Note: the PDK is modified. The flow below ran on IHP SG13G2 with a modified .lib file, in which the cells' delays, pin capacitances and power were randomly rescaled. The results are therefore not those of the original IHP SG13G2. The other PDK files (.lef, .gds, wire RC) are unchanged.

File: src/rtl/exception_ctrl.sv
// rtl/exception_ctrl.sv - exception sequencer: save EPC, fetch handler vector byte, load PC
// Holds the main control unit stalled while the handler address is read from memory.
module exception_ctrl #(
  parameter logic [7:0] VEC_OPC     = 8'd254,
  parameter logic [7:0] VEC_DIV     = 8'd255,
  parameter logic [7:0] VEC_OVF     = 8'd253,
  parameter int         MEM_LATENCY = 2
) (
  input  logic        clk,
  input  logic        reset,
  input  logic        OVERFLOW,
  input  logic        OVF_CHECK,
  input  logic        OPCODE_INVALID,
  input  logic        DIV_ZERO,
  input  logic [31:0] PC,
  input  logic [31:0] MEM_DATA,
  output logic [31:0] MEM_ADDR,
  output logic        MEM_READ,
  output logic [31:0] PC_OUT,
  output logic        PC_WRITE,
  output logic [31:0] EPC,
  output logic [1:0]  CAUSE,
  output logic        BUSY,
  output logic        EXC_DONE
);

  localparam logic [1:0] S_IDLE = 2'd0;
  localparam logic [1:0] S_READ = 2'd1;
  localparam logic [1:0] S_LOAD = 2'd2;
  localparam logic [2:0] CNT_INIT = 3'(MEM_LATENCY - 1);

  logic [1:0]  r_state;
  logic [2:0]  r_cnt;
  logic [7:0]  r_vec;
  logic [31:0] r_epc;
  logic [1:0]  r_cause;

  logic        w_trig;
  logic [1:0]  w_cause;
  logic [7:0]  w_vec;
  logic        w_unused;

  assign w_trig = OPCODE_INVALID | DIV_ZERO | (OVERFLOW & OVF_CHECK);

  // Opcode fault outranks divide-by-zero, which outranks overflow.
  always_comb begin
    w_cause = 2'b11;
    w_vec   = VEC_OVF;
    if (OPCODE_INVALID) begin
      w_cause = 2'b01;
      w_vec   = VEC_OPC;
    end else if (DIV_ZERO) begin
      w_cause = 2'b10;
      w_vec   = VEC_DIV;
    end
  end

  always_ff @(posedge clk) begin
    if (reset) begin
      r_state <= S_IDLE;
      r_cnt   <= 3'd0;
      r_vec   <= 8'd0;
      r_epc   <= 32'd0;
      r_cause <= 2'b00;
    end else begin
      case (r_state)
        S_IDLE: begin
          if (w_trig) begin
            r_state <= S_READ;
            r_cnt   <= CNT_INIT;
            r_vec   <= w_vec;
            r_epc   <= PC - 32'd4;
            r_cause <= w_cause;
          end
        end
        S_READ: begin
          if (r_cnt == 3'd0) begin
            r_state <= S_LOAD;
          end else begin
            r_cnt <= r_cnt - 3'd1;
          end
        end
        S_LOAD: begin
          r_state <= S_IDLE;
        end
        default: begin
          r_state <= S_IDLE;
        end
      endcase
    end
  end

  // Only the low byte of the vector word is a handler address.
  assign w_unused = ^MEM_DATA[31:8];

  assign BUSY     = (r_state == S_READ) || (r_state == S_LOAD);
  assign MEM_READ = (r_state == S_READ);
  assign PC_WRITE = (r_state == S_LOAD);
  assign EXC_DONE = (r_state == S_LOAD);
  assign MEM_ADDR = BUSY ? {24'd0, r_vec} : 32'd0;
  assign PC_OUT   = (r_state == S_LOAD) ? {24'd0, MEM_DATA[7:0]} : 32'd0;
  assign EPC      = r_epc;
  assign CAUSE    = r_cause;

endmodule

File: config.mk
export PLATFORM = ihp-sg13g2
export DESIGN_NAME = exception_ctrl
export DESIGN_NICKNAME = d
export VERILOG_FILES = /design/src/rtl/exception_ctrl.sv
export SDC_FILE = /design/constraint.sdc
export NUM_CORES = 1
export LEC_CHECK = 0
export ABC_CLOCK_PERIOD_IN_PS = 800
export BUFFER_PORTS_ARGS = -buffer_cell sg13g2_buf_2
export CAP_MARGIN = 25
export CORE_UTILIZATION = 25
export CTS_CLUSTER_SIZE = 8
export DETAILED_ROUTE_END_ITERATION = 10
export LIB_FILES = /design/modified/sg13g2_stdcell_typ_1p20V_25C.lib
export PLACE_DENSITY = 0.47
export SLEW_MARGIN = 0
export SYNTH_ARGS = -nofsm -noshare
export SYNTH_HDL_FRONTEND = slang
export SYNTH_SLANG_ARGS = --single-unit
File: constraint.sdc
create_clock -name clk -period 0.8 [get_ports clk]
set_input_delay 0.12 -clock clk [delete_from_list [all_inputs] [get_ports clk]]
set_output_delay 0.12 -clock clk [all_outputs]
set_load 0.005 [all_outputs]
File: ihp-sg13g2_excerpts/config.mk
# Some lines of ihp-sg13g2/config.mk
# A value set with ?= is a default, which the design's own settings replace.
export DONT_USE_CELLS += \
sg13g2_lgcp_1 \
sg13g2_sighold \
sg13g2_slgcp_1 \
sg13g2_dfrbp_2
export CORE_MARGIN ?= 17.5
export PLACE_DENSITY ?= 0.65
export MIN_ROUTING_LAYER    ?= Metal2
export MAX_ROUTING_LAYER    ?= Metal5
File: ihp-sg13g2_excerpts/tech.lef
# Some lines of ihp-sg13g2/lef/sg13g2_tech.lef
LAYER Metal1
  TYPE ROUTING ;
  DIRECTION HORIZONTAL ;
  PITCH 0.42 ;
  WIDTH 0.16 ;
END Metal1
LAYER Metal2
  TYPE ROUTING ;
  DIRECTION VERTICAL ;
  PITCH 0.48 ;
  WIDTH 0.20 ;
END Metal2
LAYER Metal3
  TYPE ROUTING ;
  DIRECTION HORIZONTAL ;
  PITCH 0.42 ;
  WIDTH 0.20 ;
END Metal3
LAYER Metal4
  TYPE ROUTING ;
  DIRECTION VERTICAL ;
  PITCH 0.48 ;
  WIDTH 0.20 ;
END Metal4
LAYER Metal5
  TYPE ROUTING ;
  DIRECTION HORIZONTAL ;
  PITCH 0.42 ;
  WIDTH 0.20 ;
END Metal5
# Some lines of ihp-sg13g2/lef/sg13g2_stdcell.lef
SITE CoreSite
  CLASS CORE ;
  SIZE 0.48 BY 3.78 ;
END CoreSite
File: ihp-sg13g2_excerpts/setRC.tcl
# Some lines of ihp-sg13g2/setRC.tcl
# kohm/um and pF/um, for estimates until the routed wires are extracted.
set_layer_rc -layer Metal2 -resistance 2.53519E-03 -capacitance 1.69121E-04
set_layer_rc -layer Metal3 -resistance 1.54329E-03 -capacitance 1.82832E-04
set_layer_rc -layer Metal4 -resistance 6.31424E-04 -capacitance 1.66454E-04
set_layer_rc -layer Metal5 -resistance 6.84051E-04 -capacitance 8.57431E-05
set_wire_rc -signal -resistance 2.07259E-03 -capacitance 1.73072E-04
set_wire_rc -clock -resistance 2.48603E-03 -capacitance 1.44812E-04
File: ihp-sg13g2_excerpts/modified/cells.lib
/* modified .lib: these are not the original PDK's values */
/* Excerpt of the modified library that the flow read. It holds, for a selection of cell families,
   the type with the most total area after synthesis of run 1. Some cells of the worst setup path
   after synthesis of run 1 are included. Delay tables are given for some arcs of that path, cut to
   the rows and columns near its slews and loads. Of an arc's conditions, only those that set its
   delay on the path are kept. Further tables are examples, with their first few index points only.
   Everything else is left out. */
/* /design/modified/sg13g2_stdcell_typ_1p20V_25C.lib (modified) */
library (sg13g2_stdcell_typ_1p20V_25C) {
  delay_model : table_lookup;
  capacitive_load_unit (1,pf);
  leakage_power_unit : "1pW";
  time_unit : "1ns";
  voltage_unit : "1V";
  input_threshold_pct_fall : 50;
  input_threshold_pct_rise : 50;
  nom_voltage : 1.2;
  output_threshold_pct_fall : 50;
  output_threshold_pct_rise : 50;
  slew_lower_threshold_pct_fall : 20;
  slew_lower_threshold_pct_rise : 20;
  slew_upper_threshold_pct_fall : 80;
  slew_upper_threshold_pct_rise : 80;
  power_lut_template (POWER_7x7ds1) {
    variable_1 : input_transition_time;
    variable_2 : total_output_net_capacitance;
  }
  lu_table_template (TIMING_DELAY_7x7ds1) {
    variable_1 : input_net_transition;
    variable_2 : total_output_net_capacitance;
  }
  power_lut_template (passive_POWER_7x1ds1) {
    variable_1 : input_transition_time;
  }
  cell (sg13g2_a21oi_1) {
    area : 9.072;
    cell_leakage_power : 111.043;
    pin (Y) {
      direction : "output";
      function : "!((A1*A2)+B1)";
      timing () {
        related_pin : "A2";
        timing_sense : negative_unate;
        timing_type : combinational;
        cell_fall (TIMING_DELAY_7x7ds1) {
          index_1 ("0.0186, 0.0966");
          index_2 ("0.001, 0.0234, 0.039");
          values ( \
            "0.0209887, 0.0663566, 0.0970814", \
            "0.0348121, 0.0842798, 0.11526" \
          );
        }
      }
      internal_power () {
        related_pin : "B1";
        rise_power (POWER_7x7ds1) {
          index_1 ("0.0186, 0.0966, 0.174");
          index_2 ("0.001, 0.0234, 0.039");
          values ( \
            "0.00158744, 0.00190417, 0.00187495", \
            "0.00154536, 0.00172801, 0.00176201", \
            "0.00165437, 0.00167382, 0.00171594" \
          );
        }
      }
    }
    pin (A1) {
      direction : "input";
      capacitance : 0.00319476;
    }
    pin (A2) {
      direction : "input";
      capacitance : 0.00323246;
    }
    pin (B1) {
      direction : "input";
      capacitance : 0.00305099;
    }
  }
  cell (sg13g2_and2_1) {
    area : 9.072;
    cell_leakage_power : 141.738;
    pin (X) {
      direction : "output";
      function : "(A*B)";
      timing () {
        related_pin : "B";
        timing_sense : positive_unate;
        timing_type : combinational;
        cell_rise (TIMING_DELAY_7x7ds1) {
          index_1 ("0.0186, 0.0966");
          index_2 ("0.001, 0.0234, 0.039");
          values ( \
            "0.0361408, 0.0712506, 0.0934815", \
            "0.0519088, 0.0874211, 0.109681" \
          );
        }
      }
    }
    pin (A) {
      direction : "input";
      capacitance : 0.00274596;
    }
    pin (B) {
      direction : "input";
      capacitance : 0.00273901;
    }
  }
  cell (sg13g2_buf_1) {
    area : 7.2576;
    cell_leakage_power : 113.627;
    pin (X) {
      direction : "output";
      function : "A";
      timing () {
        related_pin : "A";
        timing_sense : positive_unate;
        timing_type : combinational;
        cell_fall (TIMING_DELAY_7x7ds1) {
          index_1 ("0.0186, 0.0966, 0.174");
          index_2 ("0.001, 0.0234");
          values ( \
            "0.0289841, 0.0593401", \
            "0.0470147, 0.0781748", \
            "0.0579816, 0.0899052" \
          );
        }
      }
      internal_power () {
        related_pin : "A";
        rise_power (POWER_7x7ds1) {
          index_1 ("0.0186, 0.0966, 0.174");
          index_2 ("0.001, 0.0234");
          values ( \
            "0.00342865, 0.00367465", \
            "0.00326583, 0.00346747", \
            "0.00328862, 0.00343654" \
          );
        }
      }
    }
    pin (A) {
      direction : "input";
      capacitance : 0.00221812;
    }
  }
  cell (sg13g2_dfrbpq_1) {
    area : 48.9888;
    cell_leakage_power : 760.669;
    pin (Q) {
      direction : "output";
      function : "IQ";
      timing () {
        related_pin : "CLK";
        timing_sense : non_unate;
        timing_type : rising_edge;
        cell_rise (TIMING_DELAY_7x7ds1) {
          index_1 ("0.0186, 0.0966");
          index_2 ("0.001, 0.0234, 0.039");
          values ( \
            "0.135991, 0.192754, 0.230439", \
            "0.168678, 0.225941, 0.263727" \
          );
        }
      }
    }
    pin (CLK) {
      direction : "input";
      capacitance : 0.00196647;
      internal_power () {
        rise_power (passive_POWER_7x1ds1) {
          index_1 ("0.0186, 0.0966, 0.174");
          values ( \
            "0.00718042, 0.00692933, 0.00694648" \
          );
        }
      }
    }
    pin (D) {
      direction : "input";
      capacitance : 0.00100793;
    }
    pin (RESET_B) {
      direction : "input";
      capacitance : 0.00361153;
    }
    ff (IQ,IQN) {
      clear : "RESET_B'";
      clocked_on : "CLK";
      next_state : "D";
    }
  }
  cell (sg13g2_inv_1) {
    area : 5.4432;
    cell_leakage_power : 84.4243;
    pin (Y) {
      direction : "output";
      function : "!(A)";
      timing () {
        related_pin : "A";
        timing_sense : negative_unate;
        timing_type : combinational;
        cell_rise (TIMING_DELAY_7x7ds1) {
          index_1 ("0.0186, 0.0966");
          index_2 ("0.001, 0.0234, 0.039");
          values ( \
            "0.0137783, 0.0568809, 0.0858518", \
            "0.0266884, 0.0853439, 0.115469" \
          );
        }
      }
    }
    pin (A) {
      direction : "input";
      capacitance : 0.0030395;
    }
  }
  cell (sg13g2_nand2_1) {
    area : 7.2576;
    cell_leakage_power : 117.806;
    pin (Y) {
      direction : "output";
      function : "!(A*B)";
      timing () {
        related_pin : "A";
        timing_sense : negative_unate;
        timing_type : combinational;
        cell_rise (TIMING_DELAY_7x7ds1) {
          index_1 ("0.0186, 0.0966, 0.174");
          index_2 ("0.001, 0.0234");
          values ( \
            "0.0156754, 0.0599336", \
            "0.0301569, 0.089364", \
            "0.0373837, 0.112683" \
          );
        }
      }
    }
    pin (A) {
      direction : "input";
      capacitance : 0.00291479;
    }
    pin (B) {
      direction : "input";
      capacitance : 0.0030079;
    }
  }
  cell (sg13g2_nor2_1) {
    area : 7.2576;
    cell_leakage_power : 91.2159;
    pin (Y) {
      direction : "output";
      function : "!(A+B)";
    }
    pin (A) {
      direction : "input";
      capacitance : 0.00276702;
    }
    pin (B) {
      direction : "input";
      capacitance : 0.00265634;
    }
  }
  cell (sg13g2_nor4_1) {
    area : 10.8864;
    pin (Y) {
      direction : "output";
      function : "!(A+B+C+D)";
      timing () {
        related_pin : "D";
        timing_sense : negative_unate;
        timing_type : combinational;
        cell_rise (TIMING_DELAY_7x7ds1) {
          index_1 ("0.0186, 0.0966, 0.174");
          index_2 ("0.001, 0.0234");
          values ( \
            "0.036354, 0.173749", \
            "0.0488276, 0.186742", \
            "0.0585159, 0.200564" \
          );
        }
      }
    }
    pin (A) {
      direction : "input";
      capacitance : 0.00271794;
    }
    pin (B) {
      direction : "input";
      capacitance : 0.00273273;
    }
    pin (C) {
      direction : "input";
      capacitance : 0.00270482;
    }
    pin (D) {
      direction : "input";
      capacitance : 0.00257766;
    }
  }
  cell (sg13g2_o21ai_1) {
    area : 9.072;
    cell_leakage_power : 126.64;
    pin (Y) {
      direction : "output";
      function : "!((A1+A2)*B1)";
      timing () {
        related_pin : "A1";
        timing_sense : negative_unate;
        timing_type : combinational;
        cell_rise (TIMING_DELAY_7x7ds1) {
          index_1 ("0.0186, 0.0966, 0.174");
          index_2 ("0.001, 0.0234, 0.039");
          values ( \
            "0.0334207, 0.111813, 0.165492", \
            "0.0476741, 0.128016, 0.181836", \
            "0.056942, 0.141882, 0.1959" \
          );
        }
      }
    }
    pin (A1) {
      direction : "input";
      capacitance : 0.0023938;
    }
    pin (A2) {
      direction : "input";
      capacitance : 0.00237183;
    }
    pin (B1) {
      direction : "input";
      capacitance : 0.00227884;
    }
  }
  cell (sg13g2_or2_1) {
    area : 9.072;
    cell_leakage_power : 129.831;
    pin (X) {
      direction : "output";
      function : "(A+B)";
    }
    pin (A) {
      direction : "input";
      capacitance : 0.00244406;
    }
    pin (B) {
      direction : "input";
      capacitance : 0.00227415;
    }
  }
  cell (sg13g2_or3_2) {
    area : 14.5152;
    pin (X) {
      direction : "output";
      function : "(A+B+C)";
      timing () {
        related_pin : "A";
        timing_sense : positive_unate;
        timing_type : combinational;
        cell_fall (TIMING_DELAY_7x7ds1) {
          index_1 ("0.0186, 0.0966, 0.174");
          index_2 ("0.001, 0.0468, 0.078");
          values ( \
            "0.148726, 0.229464, 0.265882", \
            "0.173001, 0.254265, 0.290682", \
            "0.19109, 0.272651, 0.30911" \
          );
        }
      }
    }
    pin (A) {
      direction : "input";
      capacitance : 0.00255983;
    }
    pin (B) {
      direction : "input";
      capacitance : 0.00249632;
    }
    pin (C) {
      direction : "input";
      capacitance : 0.00237274;
    }
  }
  cell (sg13g2_tiehi) {
    area : 7.2576;
    cell_leakage_power : 81.2925;
    pin (L_HI) {
      direction : "output";
      function : "1";
    }
  }
  cell (sg13g2_xnor2_1) {
    area : 14.5152;
    cell_leakage_power : 153.866;
    pin (Y) {
      direction : "output";
      function : "!(A^B)";
      timing () {
        related_pin : "B";
        timing_sense : positive_unate;
        timing_type : combinational;
        when : "A";
        cell_rise (TIMING_DELAY_7x7ds1) {
          index_1 ("0.0186, 0.0966");
          index_2 ("0.001, 0.0234");
          values ( \
            "0.0490118, 0.0971251", \
            "0.0722383, 0.121437" \
          );
        }
      }
    }
    pin (A) {
      direction : "input";
      capacitance : 0.00460987;
    }
    pin (B) {
      direction : "input";
      capacitance : 0.00417241;
    }
  }
}
# results with the modified .lib
== Cells and area after synthesis of run 1, for the excerpt's cell types ==
Cells by type
  dfrbpq_1: count 41, total area 2008.5 µm²
  buf_1: count 67, total area 486.3 µm²
  a21oi_1: count 38, total area 344.7 µm²
  o21ai_1: count 35, total area 317.5 µm²
  xnor2_1: count 16, total area 232.2 µm²
  and2_1: count 16, total area 145.2 µm²
  nor2_1: count 16, total area 116.1 µm²
  or2_1: count 9, total area 81.6 µm²
  nand2_1: count 11, total area 79.8 µm²
  nor4_1: count 6, total area 65.3 µm²
  inv_1: count 7, total area 38.1 µm²
  or3_2: count 1, total area 14.5 µm²
  tiehi: count 1, total area 7.3 µm²
  types not in the excerpt (17): count 49, total area 582.4 µm²
  total: count 313, total area 4519.7 µm²

== Worst setup path after synthesis of run 1, arc by arc ==
No wires, ideal clock.
Launch
  path type: input port to flip-flop
  arrival at the input port: 0.1200 ns
Arcs
  or3_2: timing arc A to X, edge in and out fall to fall, slew at the input 0.0000 ns, output load 0.0022 pF, arc delay 0.1450 ns, output arrival 0.2650 ns
  buf_1: timing arc A to X, edge in and out fall to fall, slew at the input 0.0352 ns, output load 0.0173 pF, arc delay 0.0550 ns, output arrival 0.3200 ns
  nor4_1: timing arc D to Y, edge in and out fall to rise, slew at the input 0.0342 ns, output load 0.0070 pF, arc delay 0.0756 ns, output arrival 0.3956 ns
  and2_1: timing arc B to X, edge in and out rise to rise, slew at the input 0.0911 ns, output load 0.0042 pF, arc delay 0.0558 ns, output arrival 0.4514 ns
  xnor2_1: timing arc B to Y, edge in and out rise to rise, slew at the input 0.0166 ns, output load 0.0033 pF, arc delay 0.0533 ns, output arrival 0.5048 ns
  a21oi_1: timing arc A2 to Y, edge in and out rise to fall, slew at the input 0.0411 ns, output load 0.0010 pF, arc delay 0.0250 ns, output arrival 0.5298 ns
End of the path
  arrival: 0.5298 ns
  required time: 0.6982 ns
  slack: 0.1684 ns

# results with the modified .lib
==> impl_metrics.toml, run 1 <==
[die]
die_x_um = 169
nWellTaps = 0
ios = 172
rows = 35
die_h_um = 169
die_area_um2 = 28700
start_util_pct = 25.5
core_area_um2 = 17700

[power]
peakVddDrop_mv = 11.3
power.share.combinational_pct = 19.7
p_sw_share_pct = 27.5
power.density_cell_area_nw_per_um2 = 597
switching_power_uw = 972
p_int_uw = 2560
clockPowerShare_pct = 21.5
power.leakage_uw = 1.04
p_seq_share_pct = 58.8

[global_route]
track_usage_pct = 5.34
grt_pass1_wl_um = 16800
antenna_found_initial = 0
grt_pass1_vias = 2500
grt_max_degree = 9
overflow = 0

[yosys]
ys_warn_count = 1
synth_area_um2 = 4520
ys_ff_latch = 41
syn_avg_cell_area_um2 = 14.4
synth.yosys.seq_area_share_pct = 44.4
ys_top_cells_by_area = "dfrbpq_1, buf_1, a21oi_1, o21ai_1, xnor2_1"
synth_comb_area_leader = "simple AND/OR/NAND/NOR gates"
yosysUniqueCellTypes = 30
synth-compound-area-share_pct = 15.3
synthCells = 313
synth_top_cell_by_area = "dfrbpq_1"
synth_mux_area_share_pct = 0
yosysTopAreaCellShare_pct = 44.4
synthSimpleGateAreaFrac_pct = 20.7
synth_xor_xnor_area_share_pct = 6.74

[critical_path]
crit_type = "reg2out"
r2r_end = "EPC[2]$_SDFFE_PP0P_"
reg2reg_depth = 6
worstPathMaxFanout = 5
arrival_ns = 0.62
startpoint_type = "register"
cp.required_ns = 0.68
r2r_start = "r_state[1]$_SDFFE_PP0P_"
cp-end-kind = "output pin"
timing.reg2reg.setup_slack_ns = 0.13

[run_status]
status = "finished clean"

[place]
gp_congestion = 0.517
dp_hpwl_um = 9460
io_buffer_count = 99
preCtsSetupSlack_ns = -0.00243
placed_area_um2 = 5720
placed_cells = 454

[clocking]
cts_tree = "built"
clockBufferDepth = 2
cts.sinks = 41
clkLatencyLatePin_ns = 0.12
clock-root-buffer = "buf_4"
path_clk_slew_ns = 0.02
cts_hold_buf = 0
cts_buffers = 9
htree_levels = 3

[drt]
wl_per_cell_um = 23.8
wl_metal3_um = 5120
wl_metal2_um = 6060
drcViolationCount = 0
vias = 2225
wl_um = 11200
dr.pass1.iters = 4
drtAntennaViolNets = 0
viasPerCell = 4.71
drt_iter0_drc = 89
dr_wl_metal4_um = 59

[final_layout]
mostFrequentLayoutCell = "buf_2"
mostFrequentLayoutCells = "buf_2, tielo, dfrbpq_1, tiehi, a21oi_1"
fin_nets = 537
n_fill_cell = 1219
stdcell_count = 472
drive_gt1_share_pct = 25.4
area_growth_pct = 30.9
antenna_cells = 0
final_area_um2 = 5910

[run]
drv_cap = 0

[worst_hold_path]
min_from = "PC[0]"
min_path_type = "in2reg"
hold_path_depth = 3
min_delay_worst_endpoint = "EPC[0]$_SDFFE_PP0P_"

[timing]
fin_crit_sh_pct = 91.9
worst_slew_pin_slew_ns = 0.144
finalHoldViolCount = 0
fin_tns_setup_ns = 0
maxSlewViolCount = 0
min_period_ns = 0.735
fin_ws_ns = 0.0646
fmax_mhz = 1360
clock_skew_ns = 0.00307
slew_headroom_pct = 94.2
drv_fanout = 0
final-setup-viol-count = 0
how the worst max path moves through the flow:
stage	start	endpoint	slack, ns	cells after the start
after CTS	r_state[1]$_SDFFE_PP0P_	MEM_ADDR[6]	0.002	5
after global routing	r_state[1]$_SDFFE_PP0P_	MEM_ADDR[0]	-0.001	6
final	r_state[1]$_SDFFE_PP0P_	MEM_ADDR[0]	0.06	6
after floorplan	PC[4]	EPC[10]$_SDFFE_PP0P_	0.17	6
after global placement	PC[5]	EPC[22]$_SDFFE_PP0P_	-0.002	8
after detailed placement	PC[5]	EPC[31]$_SDFFE_PP0P_	-0.002	7
flip-flops by register name, indices dropped and copies added, names as in the netlist:
register / cells
EPC: 32
r_cnt: 3
r_vec: 3
r_state: 2
CAUSE: 1
synthesized netlist by cell type:
cell type and n:
xor2_1 5, xnor2_1 16, nor4_2 4, and4_1 1
nor4_1 6, nor3_1 10, dfrbpq_1 41, and2_1 16
buf_2 3, nor3_2 2, o21ai_1 35, buf_1 67
buf_4 1, nand3b_1 4, or3_2 1, tiehi 1
and3_1 1, or3_1 1, nand3_1 4, tielo 1
nor2_1 16, a21oi_1 38, a221oi_1 1, nor2b_1 3
or2_1 9, nand4_1 3, inv_1 7, nand2b_1 4
a21o_1 1, nand2_1 11
worst max-delay path: stages, from the launching register on:
cell and delay (ns):
dfrbpq_1 0.17, nand2b_1 0.07, inv_2 0.04, or2_1 0.10, buf_2 0.04, and2_1 0.04, buf_2 0.04
power groups by stage:
stage / clock [uW] / sequential (uW) / combinational [uW]
final: 759 / 2080 / 693
after global routing: 924 / 2100 / 821
after global placement: 0 / 2090 / 692
after CTS: 815 / 2080 / 702
after floorplan: 0 / 2070 / 372
after detailed placement: 0 / 2090 / 698
stage by stage:
stage,power [uW],hold slack [ns],utilization (%)
3_5_place_dp,2790,0.216,32.3
6_report,3530,0.103,33.4
5_1_grt,3840,0.0888,33.4
4_1_cts,3600,0.0929,33.3
2_1_floorplan,2450,0.181,-
3_3_place_gp,2780,0.212,32.3
area by class of cell:
type                       instances  area (um2)  share of cell area (%)
clock buffer                      16         181                    3.07
inverter                           7        39.9                   0.675
multi-input combinational        192        1930                    32.6
sequential                        41        2010                    34.0
tie                               89         646                    10.9
timing repair buffer             127        1110                    18.7
kinds of logic (layout without fill, tap and decap cells):
family / after synthesis / in the layout
and+or+nand+nor: 96 / 96
buffers and inverters: 78 / 150
AOI/OAI and AO/OA: 75 / 75
DFF: 41 / 41
xor gates and xnor gates: 21 / 21
other: 2 / 89
per-layer routing:
layer | vias to the layer above | share of wire [%] | GRT usage [%]
Metal4 | 0 | 0.52 | 0
Metal2 | 958 | 54 | 13.2
Metal3 | 6 | 46 | 8.70
Metal5 | - | 0 | 0
Metal1 | 1261 | - | -
repair_timing:
item / in CTS / in global routing
setup buffers: 0 / 2
resized for setup: 0 / 1
endpoints found under the setup margin: 0 / 8
Power figures use the tool's default switching activity.
==> run 2: changes to the inputs <==
Settings changed: REMOVE_ABC_BUFFERS set to 1.
# results with the modified .lib
==> impl_metrics.toml, run 2 (synthesized netlist as in run 1, its figures left out) <==
[clocking]
htree_levels = 3
path_clk_slew_ns = 0.02
cts_tree = "built"
clock-root-buffer = "buf_4"
cts_buffers = 9
clkLatencyLatePin_ns = 0.12
cts.sinks = 41
clockBufferDepth = 2

[critical_path]
cp.required_ns = 0.68
startpoint_type = "register"
worstPathMaxFanout = 5
cp-end-kind = "output pin"
crit_start = "r_state[1]$_SDFFE_PP0P_"
crit_type = "reg2out"
r2r_start = "r_state[0]$_SDFFE_PP0P_"
arrival_ns = 0.60

[drt]
viasPerCell = 4.73
drt_iter0_drc = 106
vias = 2265
dr.pass1.iters = 4
wl_um = 11300
drcViolationCount = 0
wl_per_cell_um = 23.6
drtAntennaViolNets = 0

[timing]
clock_skew_ns = 0.00311
fin_hold_ws_ns = 0.112
drv_fanout = 0
finalHoldViolCount = 0
maxSlewViolCount = 0
final-setup-viol-count = 0
min_period_ns = 0.718
fin_crit_sh_pct = 89.8
fin_tns_setup_ns = 0
slew_headroom_pct = 95.1
rsz0062_at_grt = "false"
fin_ws_ns = 0.0815
fmax_mhz = 1390
worst_slew_pin_slew_ns = 0.123

[worst_hold_path]
min_path_type = "in2reg"
min_from = "OPCODE_INVALID"

[global_route]
overflow = 0
antenna_found_initial = 0
grt.busiest_layer = "Metal2"
track_usage_pct = 5.35
grt_pass1_vias = 2381
gr-usage-metal2_pct = 13.4
grt_util_metal4_pct = 0
grtUsagemetal3_pct = 8.53
grt_max_degree = 9
grt_pass1_wl_um = 17000

[place]
placed_cells = 460
io_buffer_count = 99
dp_hpwl_um = 9570
gp_congestion = 0.509
preCtsSetupSlack_ns = 0.00341
placed_area_um2 = 5770

[final_layout]
final_area_um2 = 5970
register_area_um2 = 2010
multi_input_area_um2 = 1930
stdcell_count = 479
fin_nets = 544
drive_gt1_share_pct = 25.1
mostFrequentLayoutCells = "buf_2, tielo, dfrbpq_1, tiehi"
mostFrequentLayoutCell = "buf_2"
antenna_cells = 0
area_growth_pct = 32.1
largest_reg_flops = 32
n_fill_cell = 1199

[run_status]
status = "finished clean"

[die]
rows = 35
nWellTaps = 0
core_area_um2 = 17700
die_area_um2 = 28700
ios = 172
die_x_um = 169
start_util_pct = 25.5
die_h_um = 169

[power]
power.density_cell_area_nw_per_um2 = 594
peakVddDrop_mv = 5.51
power.leakage_uw = 1.04

[run]
drv_cap = 0
## run 2: changes by cell type in the layout (fill, tap and decap cells not counted), sizes merged
cell	previous run	this run
buf	143	150
## run 2: cell type report
cell class                 count  area share (%)
clock buffer                  16            3.04
inverter                       7           0.668
multi-input combinational    192            32.3
sequential                    41            33.6
tie                           89            10.8
timing repair buffer         134            19.5
## run 2: worst max-delay path: stages (launching register included)
cell,delay (ns)
dfrbpq_1,0.17
nand2b_1,0.06
inv_2,0.03
or2_1,0.11
buf_1,0.04
and2_1,0.03
buf_2,0.04
## run 2: timing repair
item	in CTS	in global routing
setup buffers	0	3
gates resized for setup	0	1
hold buffers	0	0
endpoints found under the setup margin	0	8
## run 2: metal layers
metal	share of wire, %	wire length, um
Metal2	54	6090
Metal3	45	5130
Metal4	0.75	85
Metal5	0	0
## run 2: final timing paths
kind	depth (start not counted)	slack [ns]	to
worst max-delay path	6	0.08	MEM_ADDR[0]
worst min register to register	2	0.22	r_vec[6]$_SDFFE_PP0P_
worst max register to register	6	0.11	EPC[12]$_SDFFE_PP0P_
worst min-delay path	4	0.11	r_vec[0]$_SDFFE_PP0P_
## run 2: report_power, final
group | internal, uW | total, uW | switching [uW]
clock network | 308 | 769 | 460
logic | 253 | 703 | 451
registers | 2000 | 2070 | 73.4
## run 2: through the flow
stage,util (%),power (uW)
6_report,33.7,3540
3_3_place_gp,32.5,2790
5_1_grt,33.7,3840
3_5_place_dp,32.5,2800
2_1_floorplan,-,2380
4_1_cts,33.6,3620
